**src/rtl/led_pwm_pkg.sv**
```systemverilog
// +----------------------------------------------------------------------+
// | led_pwm_pkg: shared constants for the LED PWM output stage           |
// | Revision: 1.0                                                        |
// +----------------------------------------------------------------------+
`default_nettype none

package led_pwm_pkg;

    localparam int LED_PWM_W = 8;

    typedef logic [LED_PWM_W-1:0] pwm_t;

    localparam logic [1:0] LED_REG_MASK  = 2'd0;
    localparam logic [1:0] LED_REG_DUTY  = 2'd1;
    localparam logic [1:0] LED_REG_BLINK = 2'd2;

    localparam pwm_t LED_PWM_MAX   = '1;
    localparam pwm_t LED_RST_MASK  = '0;
    localparam pwm_t LED_RST_BLINK = '0;

endpackage

`default_nettype wire

```
**src/rtl/led_tick_gen.sv**
```systemverilog
// +----------------------------------------------------------------------+
// | led_tick_gen: prescaler producing one PWM tick every PRESCALE_DIV clk |
// | Revision: 1.0                                                        |
// +----------------------------------------------------------------------+
`default_nettype none

module led_tick_gen #(
    parameter int unsigned PRESCALE_DIV = 4
) (
    input  logic clk,
    input  logic reset,
    output logic tick_o
);

    localparam int unsigned c_cnt_w = (PRESCALE_DIV > 1) ? $clog2(PRESCALE_DIV) : 1;
    localparam logic [c_cnt_w-1:0] c_last = c_cnt_w'(PRESCALE_DIV - 1);

    logic [c_cnt_w-1:0] r_cnt;

    // With a divide of 1 the counter sits at 0 == c_last, so tick is constant.
    assign tick_o = (r_cnt == c_last);

    always_ff @(posedge clk) begin
        if (reset) begin
            r_cnt <= '0;
        end else if (tick_o) begin
            r_cnt <= '0;
        end else begin
            r_cnt <= r_cnt + c_cnt_w'(1);
        end
    end

endmodule

`default_nettype wire

```
**src/rtl/led_pwm_driver.sv**
```systemverilog
// +----------------------------------------------------------------------+
// | led_pwm_driver: masked, frame-synchronous 8-bit PWM LED output stage |
// | Optional blink feature: LED_PWM_BLINK_EN       Revision: 1.0         |
// +----------------------------------------------------------------------+
`default_nettype none

module led_pwm_driver
    import led_pwm_pkg::*;
#(
    parameter int unsigned PRESCALE_DIV = 4,
    parameter logic [7:0]  DEFAULT_DUTY = 8'hFF
) (
    input  logic       clk,
    input  logic       reset,
    input  logic       wr_en,
    input  logic [1:0] wr_addr,
    input  logic [7:0] wr_data,
    output logic [7:0] led_o,
    output logic       frame_o
);

    logic w_tick;
    logic w_commit;
    logic w_wr_mask;
    logic w_wr_duty;
    logic w_blink_on;

    pwm_t r_pwm_cnt;
    pwm_t r_mask_shd;
    pwm_t r_mask_act;
    pwm_t r_duty_shd;
    pwm_t r_duty_act;
    logic [7:0] r_led;
    logic       r_frame;

    led_tick_gen #(
        .PRESCALE_DIV (PRESCALE_DIV)
    ) u_tick_gen (
        .clk    (clk),
        .reset  (reset),
        .tick_o (w_tick)
    );

    assign w_commit  = w_tick & (r_pwm_cnt == LED_PWM_MAX);
    assign w_wr_mask = wr_en & (wr_addr == LED_REG_MASK);
    assign w_wr_duty = wr_en & (wr_addr == LED_REG_DUTY);

    always_ff @(posedge clk) begin
        if (reset) begin
            r_pwm_cnt  <= '0;
            r_mask_shd <= LED_RST_MASK;
            r_mask_act <= LED_RST_MASK;
            r_duty_shd <= DEFAULT_DUTY;
            r_duty_act <= DEFAULT_DUTY;
            r_led      <= '0;
            r_frame    <= 1'b0;
        end else begin
            if (w_tick) begin
                r_pwm_cnt <= r_pwm_cnt + pwm_t'(1);
            end
            if (w_wr_mask) begin
                r_mask_shd <= wr_data;
            end
            if (w_wr_duty) begin
                r_duty_shd <= wr_data;
            end
            // A write landing on the commit cycle skips the shadow stage.
            if (w_commit) begin
                r_mask_act <= w_wr_mask ? wr_data : r_mask_shd;
                r_duty_act <= w_wr_duty ? wr_data : r_duty_shd;
            end
            r_frame <= w_commit;
            r_led   <= r_mask_act & {8{r_pwm_cnt < r_duty_act}} & {8{w_blink_on}};
        end
    end

`ifdef LED_PWM_BLINK_EN
    logic w_wr_blink;
    pwm_t r_blink_shd;
    pwm_t r_blink_act;
    pwm_t r_frame_cnt;
    logic r_blink_on;

    assign w_wr_blink = wr_en & (wr_addr == LED_REG_BLINK);
    assign w_blink_on = r_blink_on;

    always_ff @(posedge clk) begin
        if (reset) begin
            r_blink_shd <= LED_RST_BLINK;
            r_blink_act <= LED_RST_BLINK;
            r_frame_cnt <= '0;
            r_blink_on  <= 1'b1;
        end else begin
            if (w_wr_blink) begin
                r_blink_shd <= wr_data;
            end
            if (w_commit) begin
                r_blink_act <= w_wr_blink ? wr_data : r_blink_shd;
            end
            // A zero period parks the blinker in the on phase.
            if (r_blink_act == '0) begin
                r_frame_cnt <= '0;
                r_blink_on  <= 1'b1;
            end else if (w_commit) begin
                if (r_frame_cnt == r_blink_act - pwm_t'(1)) begin
                    r_frame_cnt <= '0;
                    r_blink_on  <= ~r_blink_on;
                end else begin
                    r_frame_cnt <= r_frame_cnt + pwm_t'(1);
                end
            end
        end
    end
`else
    assign w_blink_on = 1'b1;
`endif

    assign led_o   = r_led;
    assign frame_o = r_frame;

endmodule

`default_nettype wire

```
**config.mk**
```make
export PLATFORM = ihp-sg13g2
export DESIGN_NAME = led_pwm_driver
export DESIGN_NICKNAME = d
export VERILOG_FILES = /design/src/rtl/led_pwm_pkg.sv /design/src/rtl/led_tick_gen.sv /design/src/rtl/led_pwm_driver.sv
export SDC_FILE = /design/constraint.sdc
export NUM_CORES = 1
export LEC_CHECK = 0
export BUFFER_PORTS_ARGS = -buffer_cell sg13g2_buf_2
export CORE_MARGIN = 18
export CORE_UTILIZATION = 52
export DETAILED_ROUTE_END_ITERATION = 12
export HOLD_SLACK_MARGIN = 0.12
export PLACE_DENSITY = 0.82
export SETUP_SLACK_MARGIN = 0.15
export SLEW_MARGIN = 30
export SYNTH_ARGS = -nofsm -noshare
export SYNTH_HDL_FRONTEND = slang
export SYNTH_SLANG_ARGS = --single-unit
```
**constraint.sdc**
```tcl
create_clock -name clk -period 1.3 [get_ports clk]
set_input_delay 0.065 -clock clk [delete_from_list [all_inputs] [get_ports clk]]
set_output_delay 0.065 -clock clk [all_outputs]
set_load 0.1 [all_outputs]
```
**ihp-sg13g2_excerpts/config.mk**
```make
# Some lines of ihp-sg13g2/config.mk
# A value set with ?= is a default, which the design's own settings replace.
export DONT_USE_CELLS += \
sg13g2_lgcp_1 \
sg13g2_sighold \
sg13g2_slgcp_1 \
sg13g2_dfrbp_2
export MIN_ROUTING_LAYER    ?= Metal2
export MAX_ROUTING_LAYER    ?= Metal5
```
**ihp-sg13g2_excerpts/tech.lef**
```lef
# Some lines of ihp-sg13g2/lef/sg13g2_tech.lef
LAYER Metal2
  TYPE ROUTING ;
  DIRECTION VERTICAL ;
  PITCH 0.48 ;
  WIDTH 0.20 ;
END Metal2
LAYER Metal3
  TYPE ROUTING ;
  DIRECTION HORIZONTAL ;
  PITCH 0.42 ;
  WIDTH 0.20 ;
END Metal3
LAYER Metal4
  TYPE ROUTING ;
  DIRECTION VERTICAL ;
  PITCH 0.48 ;
  WIDTH 0.20 ;
END Metal4
LAYER Metal5
  TYPE ROUTING ;
  DIRECTION HORIZONTAL ;
  PITCH 0.42 ;
  WIDTH 0.20 ;
END Metal5
# Some lines of ihp-sg13g2/lef/sg13g2_stdcell.lef
SITE CoreSite
  CLASS CORE ;
  SIZE 0.48 BY 3.78 ;
END CoreSite
```
**ihp-sg13g2_excerpts/setRC.tcl**
```tcl
# Some lines of ihp-sg13g2/setRC.tcl
# kohm/um and pF/um, for estimates until the routed wires are extracted.
set_layer_rc -layer Metal2 -resistance 2.53519E-03 -capacitance 1.69121E-04
set_layer_rc -layer Metal3 -resistance 1.54329E-03 -capacitance 1.82832E-04
set_layer_rc -layer Metal4 -resistance 6.31424E-04 -capacitance 1.66454E-04
set_layer_rc -layer Metal5 -resistance 6.84051E-04 -capacitance 8.57431E-05
set_wire_rc -signal -resistance 2.07259E-03 -capacitance 1.73072E-04
set_wire_rc -clock -resistance 2.48603E-03 -capacitance 1.44812E-04
```
**ihp-sg13g2_excerpts/cells.lib**
```liberty
/* Parts of the Liberty data used for synthesis and timing (excerpt, values as in the source).
   Cells: for some kinds of gate, the type with the most total area after synthesis of the first
   run. Some cells of the worst setup path after synthesis of the first run are included. Delay
   tables are given for some arcs of that path. Where several tables fit an arc's edges, the slowest
   sets its delay; tables that set no delay on this path are left out. Further tables are examples,
   with their first few index points only. Other cells, attributes and tables are omitted. */
/* ihp-sg13g2/lib/sg13g2_stdcell_typ_1p20V_25C.lib */
library (sg13g2_stdcell_typ_1p20V_25C) {
  delay_model : table_lookup;
  capacitive_load_unit (1,pf);
  leakage_power_unit : "1pW";
  time_unit : "1ns";
  voltage_unit : "1V";
  input_threshold_pct_fall : 50;
  input_threshold_pct_rise : 50;
  nom_temperature : 25;
  nom_voltage : 1.2;
  output_threshold_pct_fall : 50;
  output_threshold_pct_rise : 50;
  slew_lower_threshold_pct_fall : 20;
  slew_lower_threshold_pct_rise : 20;
  slew_upper_threshold_pct_fall : 80;
  slew_upper_threshold_pct_rise : 80;
  operating_conditions (sg13g2_stdcell_typ_1p20V_25C) {
    process : 1;
    temperature : 25;
    voltage : 1.2;
  }
  power_lut_template (POWER_7x7ds1) {
    variable_1 : input_transition_time;
    variable_2 : total_output_net_capacitance;
  }
  lu_table_template (TIMING_DELAY_7x7ds1) {
    variable_1 : input_net_transition;
    variable_2 : total_output_net_capacitance;
  }
  power_lut_template (passive_POWER_7x1ds1) {
    variable_1 : input_transition_time;
  }
  cell (sg13g2_a21o_1) {
    area : 12.7008;
    pin (X) {
      direction : "output";
      function : "((A1*A2)+B1)";
      max_capacitance : 0.3;
      timing () {
        related_pin : "B1";
        timing_sense : positive_unate;
        timing_type : combinational;
        when : "(A1 * !A2)";
        cell_fall (TIMING_DELAY_7x7ds1) {
          index_1 ("0.0186, 0.0966, 0.174, 0.3294, 0.6408, 1.263, 2.5074");
          index_2 ("0.001, 0.0234, 0.039, 0.0648, 0.108, 0.18, 0.3");
          values ( \
            "0.0901402, 0.154753, 0.190701, 0.248833, 0.345181, 0.505336, 0.771759", \
            "0.12255, 0.187535, 0.223801, 0.282021, 0.378277, 0.538487, 0.805015", \
            "0.146158, 0.212662, 0.249121, 0.307515, 0.404032, 0.564307, 0.83072", \
            "0.180788, 0.24963, 0.286374, 0.344934, 0.441959, 0.602351, 0.869126", \
            "0.228856, 0.303456, 0.340949, 0.39918, 0.496167, 0.656833, 0.923722", \
            "0.291131, 0.376099, 0.414691, 0.472539, 0.569275, 0.729958, 0.997325", \
            "0.370661, 0.475097, 0.517637, 0.578478, 0.676273, 0.835808, 1.10286" \
          );
        }
      }
    }
    pin (A1) {
      direction : "input";
      capacitance : 0.00271758;
      rise_capacitance : 0.00270998;
      fall_capacitance : 0.00272519;
    }
    pin (A2) {
      direction : "input";
      capacitance : 0.00280734;
      rise_capacitance : 0.00285139;
      fall_capacitance : 0.00276328;
    }
    pin (B1) {
      direction : "input";
      capacitance : 0.00263163;
      rise_capacitance : 0.00269596;
      fall_capacitance : 0.00256731;
    }
  }
  cell (sg13g2_dfrbpq_1) {
    area : 48.9888;
    cell_leakage_power : 510.516;
    pin (Q) {
      direction : "output";
      function : "IQ";
      max_capacitance : 0.3;
      timing () {
        related_pin : "CLK";
        timing_sense : non_unate;
        timing_type : rising_edge;
        cell_rise (TIMING_DELAY_7x7ds1) {
          index_1 ("0.0186, 0.0966, 0.174, 0.3294, 0.6408, 1.263, 2.5074");
          index_2 ("0.001, 0.0234, 0.039, 0.0648, 0.108, 0.18, 0.3");
          values ( \
            "0.156312, 0.221556, 0.264872, 0.336742, 0.456284, 0.655461, 0.98727", \
            "0.193883, 0.259702, 0.303134, 0.374646, 0.494267, 0.693571, 1.02603", \
            "0.219552, 0.28525, 0.328671, 0.400172, 0.519756, 0.718981, 1.05283", \
            "0.258003, 0.323679, 0.367198, 0.438686, 0.558207, 0.75734, 1.0894", \
            "0.313349, 0.378983, 0.422406, 0.494019, 0.613563, 0.812697, 1.14462", \
            "0.389671, 0.455303, 0.498808, 0.570266, 0.689911, 0.889149, 1.22102", \
            "0.492522, 0.55849, 0.601935, 0.673454, 0.793027, 0.992345, 1.32417" \
          );
        }
      }
    }
    pin (CLK) {
      direction : "input";
      capacitance : 0.00276968;
      rise_capacitance : 0.00296935;
      fall_capacitance : 0.00253673;
      internal_power () {
        rise_power (passive_POWER_7x1ds1) {
          index_1 ("0.0186, 0.0966, 0.174");
          values ( \
            "0.0110468, 0.0106605, 0.0106869" \
          );
        }
      }
    }
    pin (D) {
      direction : "input";
      capacitance : 0.00141962;
      rise_capacitance : 0.00140953;
      fall_capacitance : 0.00142972;
    }
    pin (RESET_B) {
      direction : "input";
      capacitance : 0.00508666;
      rise_capacitance : 0.00509659;
      fall_capacitance : 0.00507838;
    }
    ff (IQ,IQN) {
      clear : "RESET_B'";
      clocked_on : "CLK";
      next_state : "D";
    }
  }
  cell (sg13g2_mux2_1) {
    area : 18.144;
    cell_leakage_power : 246.339;
    pin (X) {
      direction : "output";
      function : "(!S*A0)+(S*A1)";
      max_capacitance : 0.3;
    }
    pin (A0) {
      direction : "input";
      capacitance : 0.00278055;
      rise_capacitance : 0.00282301;
      fall_capacitance : 0.00273808;
    }
    pin (A1) {
      direction : "input";
      capacitance : 0.00288461;
      rise_capacitance : 0.0029269;
      fall_capacitance : 0.00284232;
    }
    pin (S) {
      direction : "input";
      capacitance : 0.00505031;
      rise_capacitance : 0.00509659;
      fall_capacitance : 0.00500403;
    }
  }
  cell (sg13g2_nand2_1) {
    area : 7.2576;
    cell_leakage_power : 81.2456;
    pin (Y) {
      direction : "output";
      function : "!(A*B)";
      max_capacitance : 0.3;
    }
    pin (A) {
      direction : "input";
      capacitance : 0.00288593;
      rise_capacitance : 0.00292764;
      fall_capacitance : 0.00284422;
    }
    pin (B) {
      direction : "input";
      capacitance : 0.00297812;
      rise_capacitance : 0.00309603;
      fall_capacitance : 0.0028602;
    }
  }
  cell (sg13g2_nor2_1) {
    area : 7.2576;
    cell_leakage_power : 82.9235;
    pin (Y) {
      direction : "output";
      function : "!(A+B)";
      max_capacitance : 0.3;
      internal_power () {
        related_pin : "B";
        rise_power (POWER_7x7ds1) {
          index_1 ("0.0186, 0.0966, 0.174");
          index_2 ("0.001, 0.0234, 0.039");
          values ( \
            "0.00214703, 0.00254861, 0.00255102", \
            "0.00206685, 0.00230515, 0.00233929", \
            "0.00221496, 0.00228389, 0.00230219" \
          );
        }
      }
    }
    pin (A) {
      direction : "input";
      capacitance : 0.00304068;
      rise_capacitance : 0.00301218;
      fall_capacitance : 0.00306918;
    }
    pin (B) {
      direction : "input";
      capacitance : 0.00291906;
      rise_capacitance : 0.00299277;
      fall_capacitance : 0.00284534;
    }
  }
  cell (sg13g2_o21ai_1) {
    area : 9.072;
    cell_leakage_power : 126.64;
    pin (Y) {
      direction : "output";
      function : "!((A1+A2)*B1)";
      max_capacitance : 0.3;
    }
    pin (A1) {
      direction : "input";
      capacitance : 0.00337155;
      rise_capacitance : 0.00346418;
      fall_capacitance : 0.00327892;
    }
    pin (A2) {
      direction : "input";
      capacitance : 0.0033406;
      rise_capacitance : 0.00352754;
      fall_capacitance : 0.00315366;
    }
    pin (B1) {
      direction : "input";
      capacitance : 0.00320963;
      rise_capacitance : 0.00329962;
      fall_capacitance : 0.00311964;
    }
  }
}
```
**Use of the excerpt's cells after synthesis of the first run**

Cells by type:

| cell type | number | area of all instances (um2) |
|---|---|---|
| dfrbpq_1 | 51 | 2498.4 |
| nor2_1 | 29 | 210.5 |
| o21ai_1 | 17 | 154.2 |
| nand2_1 | 21 | 152.4 |
| mux2_1 | 8 | 145.2 |
| a21o_1 | 9 | 114.3 |
| other types (19) | 81 | 820.1 |
| all cells | 216 | 4095.1 |

**Cell delays on the worst setup path before layout of the first run**

OpenSTA, ideal clock, no wires.

- Kind: reg-to-reg
- Launch clock arrival: 0.0000 ns

Arc by arc:

| cell type | timing arc | edge in and out | slew at the input (ns) | load capacitance (pF) | arc delay (ns) |
|---|---|---|---|---|---|
| dfrbpq_1 | CLK->Q | rise->rise | 0.0000 | 0.0178 | 0.1963 |
| nand4_1 | C->Y | rise->fall | 0.0818 | 0.0196 | 0.2505 |
| nor4_2 | C->Y | fall->rise | 0.2457 | 0.0109 | 0.2062 |
| nor2b_2 | B_N->Y | rise->rise | 0.1745 | 0.0322 | 0.2347 |
| buf_8 | A->X | rise->rise | 0.1520 | 0.0322 | 0.1239 |
| nor2_1 | A->Y | rise->fall | 0.0354 | 0.0026 | 0.0347 |
| a21o_1 | B1->X | fall->fall | 0.0224 | 0.0014 | 0.0930 |

- Arrival: 1.1393 ns
- Required time: 1.1811 ns
- Slack: 0.0418 ns

==> results of run 1 <==
==> power groups by stage <==
stage / sequential [uW] / combinational, uW / clock, uW
5_1_grt: 2080 / 132 / 710
3_5_place_dp: 2110 / 95.1 / 0
3_3_place_gp: 2110 / 93.4 / 0
2_1_floorplan: 2110 / 65.7 / 0
6_report: 2080 / 118 / 627
4_1_cts: 2080 / 112 / 647
==> layer usage <==
layer / up-vias / part of all wire [%]
Metal5: - / 0
Metal4: 0 / 1.6
Metal3: 18 / 39
Metal2: 733 / 59
Metal1: 914 / -
==> kinds of logic (layout without fill, tap and decap cells) <==
group                     count (synthesis)  count (layout)
DFF                                      51              51
other                                     1              51
buffers and inverters                    21              85
and+or+nand+nor                          87              87
muxes                                     8               8
xor gates and xnor gates                 10              10
AOI/OAI and AO/OA                        38              38
==> final timing paths <==
check / startpoint / endpoint / cells after the start / slack, ns
worst min register to register: r_mask_act[0]$_SDFFE_PP0P_ / led_o[0]$_SDFF_PP0_ / 2 / 0.29
worst max-delay path: u_tick_gen.r_cnt[0]$_SDFF_PP0_ / r_mask_act[2]$_SDFFE_PP0P_ / 7 / 0.12
worst min-delay path: wr_data[0] / r_duty_shd[0]$_SDFF_PP1_ / 3 / 0.14
worst max register to register: u_tick_gen.r_cnt[0]$_SDFF_PP0_ / r_mask_act[2]$_SDFFE_PP0P_ / 7 / 0.12
==> cells in the mapped netlist (4+ instances only) <==
cell      instances  area, sq um
nor2_1           29          210
xnor2_1           6         87.1
mux2_1            8          145
nand2b_1         13          118
xor2_1            4         58.1
a21o_1            9          114
dfrbpq_1         51         2500
buf_1             7         50.8
a21oi_1           9         81.6
or2_1             9         81.6
o21ai_1          17          154
inv_1            11         59.9
nor2b_1           6         54.4
nand2_1          21          152
==> flip-flops by register name (all words and copies together), names as in the netlist <==
name	flops
led_o	8
r_mask_act	8
r_duty_act	8
r_duty_shd	8
u_tick_gen.r_cnt	2
r_pwm_cnt	8
frame_o	1
r_mask_shd	8
==> through the flow <==
step | util (%) | instances | setup WS (ns) | hold slack [ns] | cell area [sq um]
after floorplan | - | 266 | 0.0964 | 0.186 | 4490
after global placement | 61.1 | 296 | 0.130 | 0.250 | 4690
after detailed placement | 61.1 | 296 | 0.0937 | 0.253 | 4690
after CTS | 65.5 | 323 | 0.160 | 0.122 | 5030
final | 66.9 | 330 | 0.121 | 0.138 | 5130
after global routing | 66.9 | 330 | 0.0315 | 0.122 | 5130
==> area by class of cell <==
cell class                 count  share of cell area (%)
timing repair buffer          58                    11.6
tie                           51                    7.21
multi-input combinational    143                    27.8
inverter                      11                    1.17
clock buffer                  11                    2.83
clock inverter                 5                   0.530
sequential                    51                    48.8
==> what timing repair did <==
action,in CTS,in global routing
hold endpoints to repair,13,0
gates cloned,0,0
hold buffers,9,0
setup buffers,2,7
pin swaps,0,2
gates resized for setup,3,9
setup endpoints to repair,10,23
==> worst register-to-register path, delay by kind of cell, from the launching register on <==
kind            cells  stage delay [ns]
flops               1             0.21
simple gates        4             0.53
compound gates      1             0.10
buf+inv             2             0.23
==> flow_summary.toml, run 1 <==
[finish]
final_common_cell = "tiehi"
nFillCells = 382
multi_input_area_sq_mm = 0.00143
seq_area_sq_mm = 0.00251
drive_above_1_share_pct = 14.8
area_delta_synth_final_pct = 25.4
mostFrequentLayoutCells = "51 x tiehi, 47 x dfrbpq_1, 25 x buf_2"
antenna_cells = 0
final_nets = 338

[yosys]
ys_seq_area_share_pct = 61.0
synth-seq-cells = 51
synth.yosys.warnings = 1
synth_cell_type_count = 25
syn_avg_cell_area_sq_um = 19.0
synth_ff_type = "dfrbpq_1"
synth.area.mux_share_pct = 3.54
yosys.area_share.simple_pct = 17.8
synth_comb_area_leader = "simple AND/OR/NAND/NOR gates"
synthXorXnorAreaFrac_pct = 3.54
synth_area_sq_mm = 0.00410
syn_inst = 216
synth_compound_area_share_pct = 9.53

[global_route]
overflow = 0
grt_start_max_net_pins = 9
antenna_found_initial = 0
use_metal3_pct = 8.57
metal2_usage_pct = 17.4
grt_pass1_vias = 1717
track_usage_pct = 6.21
metal4_usage_pct = 0
grt_pass1_wl_um = 10500
top_usage_layer = "Metal2"

[status]
run_status = "complete, no violations"

[power]
seqPwrFrac_pct = 73.7
p_comb_share_pct = 4.2
switchingPower_uw = 412
p_leak_uw = 0.185
ir_drop_mv = 2.66
totalPowerFinal_uw = 2830
cellPowerDensity_mw_per_mm2 = 551
p_int_uw = 2420
swShare_pct = 14.6
clkPwrFrac_pct = 22.2

[timing]
fmax_ghz = 0.848
relSlewSlack_pct = 80.4
drv_fanout = 0
fin_crit_sh_pct = 90.7
period_needed_ns = 1.18
setup_viol = 0
finalHoldViolations = 0
rsz0062_at_grt = "true"
tightest_slew_ns = 0.492
finalMaxSlewViolations = 0
fin_skew_ns = 0.00353
final.setup.tns_ns = 0

[floorplanning]
num_tap_cells = 0
num_rows = 23
die_y_um = 125
core-area_sq_mm = 0.00768
die_area_sq_mm = 0.0156
pin_count = 22
die_x_um = 125
initial_core_util_pct = 53.3

[clock_network]
cts_tree = "built"
clk_pin_slew_ns = 0.05
clockBufferDepth = 2
clk_latency_ns = 0.23
cts_root_buf = "buf_4"
cts_buffers = 9
clock-sinks = 51
htreeDepth = 3

[critical_path]
path_buf_inv = 2
cp_slowest_cell = "dfrbpq_2"
crit_family = "simple AND/OR/NAND/NOR gates"
crit_path_max_incr_delay_ns = 0.21
cp-start-kind = "flop"
cp_max_fo = 7
worst_setup_path_end_kind = "flop"
critical_path_required_ns = 1.42
worstSetupPathType = "flop to flop"
crit_arrival_ns = 1.30
worstPathCellList = "nand4_1 > nor4_2 > nor2b_2 > buf_1 > buf_8 > nor2_2 > a21o_1"

[detailed_routing]
drt_pass1_iterations = 4
vias = 1665
wl_metal3_um = 2540
wirelength_um = 6510
drtAntennaViolNets = 0
drc_errors = 0
vias_per_cell = 5.05
routedWlPerCell_um = 19.7
drt_iter0_markers = 84
wl_metal2_um = 3860
metal4_length_um = 106

[place]
portBuffers = 21
post-dp-hpwl_um = 4570
gp_congestion = 0.454

[flow_run]
max_cap_violations = 0

[hold_path]
hold_class = "input port to flop"
(Power assumes the default switching activity.)
==> inputs of run 2 (changes only) <==
clock period = 1 ns   (was 1.3 ns; I/O delays follow)
==> run 2 against run 1 <==
Effect of this change:
- the flow now finishes with violations (negative setup slack)
- register-to-register slack got worse by 0.19 ns
- utilization increased by 2.4 points
- clock power increased by 31%
- via count shrank 1.1%
- cell count rose by 2.4%
- flip-flop and latch count is the same
- critical endpoint is now r_mask_act[5]$_SDFFE_PP0P_
- largest power group unchanged
- setup slack got worse by 0.19 ns
- largest cell class unchanged
==> flow_summary.toml, run 2 (synthesized netlist as in run 1, its figures left out) <==
[detailed_routing]
drt_iter0_markers = 96
vias_per_cell = 4.87
drc_errors = 0
wirelength_um = 6690
vias = 1646
drt_pass1_iterations = 4
routedWlPerCell_um = 19.8
drtAntennaViolNets = 0

[power]
p_leak_uw = 0.178
ir_drop_mv = 6.40
cellPowerDensity_mw_per_mm2 = 693
totalPowerFinal_uw = 3690

[clock_network]
cts_buffers = 9
cts_tree = "built"
clock-sinks = 51
clk_latency_ns = 0.23
htreeDepth = 3
cts_root_buf = "buf_4"
clk_pin_slew_ns = 0.05
clockBufferDepth = 2

[critical_path]
cp_max_fo = 8
crit_family = "simple AND/OR/NAND/NOR gates"
cp-start-kind = "flop"
worstSetupPathType = "flop to flop"
crit_arrival_ns = 1.19
worstPathCellList = "nand4_1 > nor4_2 > nor2b_2 > buf_8 > buf_8 > nor2_2 > a21o_1"
cp_slowest_cell = "dfrbpq_2"
reg2reg_slack_ns = -0.07
reg2reg_depth = 7
r2r_start = "r_pwm_cnt[0]$_SDFFE_PP0P_"
critical_path_required_ns = 1.12
path_buf_inv = 2
crit_path_max_incr_delay_ns = 0.19
worstReg2RegEnd = "r_mask_act[5]$_SDFFE_PP0P_"
worst_setup_path_end_kind = "flop"
cpMostUsedCell = "buf_8"

[timing]
finalHoldViolations = 0
relSlewSlack_pct = 91.3
finalMaxSlewViolations = 0
tightest_slew_ns = 0.217
fmax_ghz = 0.934
rsz0062_at_grt = "true"
setup_viol = 24
fin_crit_sh_pct = 107
period_needed_ns = 1.07
worst_slack_ns = -0.0701
fin_skew_ns = 0.00830
drv_fanout = 0

[finish]
antenna_cells = 0
drive_above_1_share_pct = 21.6
final_common_cell = "tiehi"
fin_area_sq_mm = 0.00532
final_cells = 338
mostFrequentLayoutCells = "51 x tiehi, 46 x dfrbpq_1, 31 x buf_2"
final_nets = 346
area_delta_synth_final_pct = 30.0

[global_route]
grt_pass1_wl_um = 10800
grt_pass1_vias = 1723
antenna_found_initial = 0
overflow = 0
grt_start_max_net_pins = 9
track_usage_pct = 6.27

[floorplanning]
die_area_sq_mm = 0.0156
die_x_um = 125
die_y_um = 125
pin_count = 22
initial_core_util_pct = 53.3
num_rows = 23
core-area_sq_mm = 0.00768
num_tap_cells = 0

[place]
place_area_sq_mm = 0.00487
dp_cells = 308
gp_congestion = 0.451
portBuffers = 21
post-dp-hpwl_um = 4680
post-place-ws_ns = -0.0575

[hold_path]
hold_class = "input port to flop"
hold_end = "r_mask_shd[3]$_SDFF_PP0_"
holdPathStages = 5
worstHoldStart = "wr_addr[0]"

[status]
run_status = "finished, violations left"
violations = "negative setup slack"

[flow_run]
max_cap_violations = 0
run 2: cell types whose count changed in the layout (fill, tap and decap cells not counted), moves of 2 or more:
cell / previous run / this run
buf_2: 25 / 31
nand2_2: 0 / 2
nor2_2: 6 / 15
nand2_1: 21 / 19
buf_1: 23 / 20
nor2_1: 23 / 14
buf_8: 3 / 7
run 2: worst register-to-register path: cells and delay by family, from the launching register on:
family,cells,stage delay [ns]
buf+inv,2,0.18
simple gates,4,0.48
flops,1,0.19
compound gates,1,0.10
run 2: power by group:
group,switching [uW],internal (uW)
Sequential,6.26,2700
Combinational,84.1,78.8
Clock,452,369
Total,542,3150
run 2: worst max path at each step:
stage               slack [ns]                      startpoint  cells after the start                          to
floorplan                -0.20  u_tick_gen.r_cnt[1]$_SDFF_PP0_                      6  r_mask_act[2]$_SDFFE_PP0P_
global placement         -0.01  u_tick_gen.r_cnt[1]$_SDFF_PP0_                      7  r_mask_act[0]$_SDFFE_PP0P_
detailed placement       -0.06  u_tick_gen.r_cnt[1]$_SDFF_PP0_                      7  r_mask_act[4]$_SDFFE_PP0P_
CTS                      -0.06  u_tick_gen.r_cnt[0]$_SDFF_PP0_                      7  r_duty_act[3]$_SDFFE_PP1P_
global route             -0.14       r_pwm_cnt[0]$_SDFFE_PP0P_                      7  r_duty_act[3]$_SDFFE_PP1P_
finish                   -0.07       r_pwm_cnt[0]$_SDFFE_PP0P_                      7  r_mask_act[5]$_SDFFE_PP0P_
run 2: metrics by stage:
step / util (%) / hold WS [ns] / TNS, ns
finish: 69.3 / 0.201 / -1.01
CTS: 68.3 / 0.184 / -1.04
floorplan: - / 0.171 / -2.92
global placement: 63.4 / 0.255 / -0.104
global route: 69.3 / 0.198 / -2.86
detailed placement: 63.4 / 0.258 / -0.717
run 2: layer usage:
layer   vias up  track usage [%]  routed length (um)  share of wire [%]
Metal2      687             17.4                4010                 60
Metal5        -                0                   0                  0
Metal3       28             8.80                2540                 38
Metal1      931                -                   -                  -
Metal4        0                0                 133                2.0
run 2: repair_timing:
action,4_1_cts,5_1_grt
hold buffers,9,0
setup buffers,1,4
resized for setup,11,11
endpoints found under the hold margin,20,0
pin swaps,3,5
endpoints found under the setup margin,28,30
run 2: layout make-up:
type | count | area, sq um
multi-input cells | 143 | 1470
clock inverters | 5 | 27.2
tie cells | 51 | 370
clock buffers | 11 | 145
fillers | 370 | 2360
inverters | 11 | 59.9
repair buffers | 66 | 738
flip-flops and latches | 51 | 2510
==> inputs of run 3 (changes only) <==
==> constraint.sdc (replaced) <==
create_clock -name clk -period 1 [get_ports clk]
set_input_delay 0.2 -clock clk [delete_from_list [all_inputs] [get_ports clk]]
set_output_delay 0.2 -clock clk [all_outputs]
set_load 0.1 [all_outputs]
==> run 3 against run 2 <==
Effect of this change:
- the run still ends with negative setup slack unresolved
- sequential share of layout area increased by 0.35 points
- combinational power decreased by 5%
- design area down 0.82%
- maximum frequency decreased by 3.3%
- critical path depth is the same
- sequential power about the same
- cell count shrank 1.5%
- non-clock buffer count shrank 5
- utilization shrank 0.57 points
- via count shrank 0.49%
- global-route usage is 0.30 points lower
- largest cell class unchanged
- highest routed layer unchanged
==> flow_summary.toml, run 3 (synthesized netlist as in run 1, its figures left out) <==
[critical_path]
crit_path_max_incr_delay_ns = 0.19
worstReg2RegEnd = "r_mask_act[5]$_SDFFE_PP0P_"
cp_slowest_cell = "dfrbpq_2"
worstPathCellList = "nand4_1 > nor4_2 > nor2b_2 > buf_2 > buf_8 > nor2_2 > a21o_1"
cp_max_fo = 8
reg2reg_slack_ns = -0.11
crit_family = "simple AND/OR/NAND/NOR gates"
r2r_start = "u_tick_gen.r_cnt[1]$_SDFF_PP0_"
reg2reg_depth = 7
critical_path_required_ns = 1.11
crit_arrival_ns = 1.22
cp-start-kind = "flop"
worst_setup_path_end_kind = "flop"
worstSetupPathType = "flop to flop"
path_buf_inv = 2

[detailed_routing]
drtAntennaViolNets = 0
vias = 1638
drt_iter0_markers = 69
drt_pass1_iterations = 4
vias_per_cell = 4.92
routedWlPerCell_um = 19.3
wirelength_um = 6430
drc_errors = 0

[clock_network]
clk_latency_ns = 0.22
cts_buffers = 9
cts_root_buf = "buf_4"
clk_pin_slew_ns = 0.05
clock-sinks = 51
htreeDepth = 3
hold_buffers = 0
cts_tree = "built"
clockBufferDepth = 2

[finish]
area_delta_synth_final_pct = 28.9
mostFrequentLayoutCells = "51 x tiehi, 47 x dfrbpq_1, 25 x buf_2"
seq_area_sq_mm = 0.00251
multi_input_area_sq_mm = 0.00149
final_common_cell = "tiehi"
drive_above_1_share_pct = 23.4
antenna_cells = 0
nFillCells = 358
final_nets = 341
final_util_pct = 68.7

[power]
p_leak_uw = 0.183
cellPowerDensity_mw_per_mm2 = 696
totalPowerFinal_uw = 3670
ir_drop_mv = 5.52

[status]
run_status = "finished, violations left"
violations = "negative setup slack"

[global_route]
grt_pass1_wl_um = 10500
grt_pass1_vias = 1727
overflow = 0
grt_start_max_net_pins = 9
track_usage_pct = 5.97
antenna_found_initial = 0

[floorplanning]
die_x_um = 125
num_rows = 23
num_tap_cells = 0
core-area_sq_mm = 0.00768
die_y_um = 125
pin_count = 22
die_area_sq_mm = 0.0156
initial_core_util_pct = 53.3

[timing]
relSlewSlack_pct = 91.5
setup_viol = 17
tightest_slew_ns = 0.214
fin_crit_sh_pct = 111
finalMaxSlewViolations = 0
finalHoldViolations = 0
drv_fanout = 0
worst_slack_ns = -0.107
period_needed_ns = 1.11
rsz0062_at_grt = "true"
fmax_ghz = 0.903
fin_skew_ns = 0.00328

[hold_path]
holdPathStages = 3
worstHoldStart = "wr_data[7]"
hold_end = "r_mask_shd[7]$_SDFF_PP0_"
hold_class = "input port to flop"

[place]
portBuffers = 21
gp_congestion = 0.453
post-dp-hpwl_um = 4740

[flow_run]
max_cap_violations = 0
## run 3: cell types whose count changed in the layout (fill, tap and decap cells not counted), sizes merged
cell,previous run,this run
buf,68,72
dlygate4sd3,9,0
## run 3: how the worst max path moves through the flow
stage                     cells after the start                      startpoint                    endpoint  slack [ns]
final                                         7  u_tick_gen.r_cnt[1]$_SDFF_PP0_  r_mask_act[5]$_SDFFE_PP0P_       -0.11
after global routing                          7  u_tick_gen.r_cnt[1]$_SDFF_PP0_  r_duty_act[3]$_SDFFE_PP1P_       -0.19
after CTS                                     6       r_pwm_cnt[1]$_SDFFE_PP0P_  r_mask_act[5]$_SDFFE_PP0P_       -0.11
after detailed placement                      6  u_tick_gen.r_cnt[1]$_SDFF_PP0_  r_mask_act[5]$_SDFFE_PP0P_       -0.12
after global placement                        6  u_tick_gen.r_cnt[1]$_SDFF_PP0_  r_mask_act[5]$_SDFFE_PP0P_       -0.08
after floorplan                               6  u_tick_gen.r_cnt[1]$_SDFF_PP0_  r_mask_act[2]$_SDFFE_PP0P_       -0.20
## run 3: per-layer routing
layer	wire [um]	share of wire [%]	global-route usage (%)
Metal2	3750	58	16.3
Metal4	147	2.3	0
Metal5	0	0	0
Metal3	2540	39	8.57
## run 3: stage by stage
stage / setup WS, ns / setup TNS, ns / instances / hold WS (ns) / area [sq um]
2_1_floorplan: -0.200 / -2.92 / 266 / 0.257 / 4490
3_3_place_gp: -0.0836 / -1.03 / 308 / 0.268 / 4880
3_5_place_dp: -0.117 / -1.54 / 308 / 0.273 / 4880
4_1_cts: -0.107 / -1.68 / 327 / 0.163 / 5100
5_1_grt: -0.191 / -3.26 / 333 / 0.171 / 5280
6_report: -0.107 / -1.36 / 333 / 0.173 / 5280
## run 3: power by group
part | switching (uW) | internal (uW)
combinational | 83.9 | 71.4
clock | 440 | 369
sequential | 5.79 | 2700
total | 530 | 3140
## run 3: worst register-to-register path, stage delays in order (launching register included)
cell      delay [ns]
dfrbpq_2        0.19
nand4_1         0.17
nor4_2          0.14
nor2b_2         0.18
buf_2           0.11
buf_8           0.08
nor2_2          0.03
a21o_1          0.10
## run 3: cell type report
| class | count | area share [%] |
|---|---|---|
| clock buffer | 11 | 2.75 |
| timing repair buffer | 61 | 12.8 |
| inverter | 11 | 1.13 |
| multi-input combinational | 143 | 28.3 |
| sequential | 51 | 47.5 |
| clock inverter | 5 | 0.516 |
| tie | 51 | 7.01 |
## run 3: repair_timing
action                     in CTS  in global routing
pin swaps                       2                 12
hold endpoints to repair        0                  0
gates resized for setup         9                 25
setup endpoints to repair      28                 37
setup buffers                   3                  6
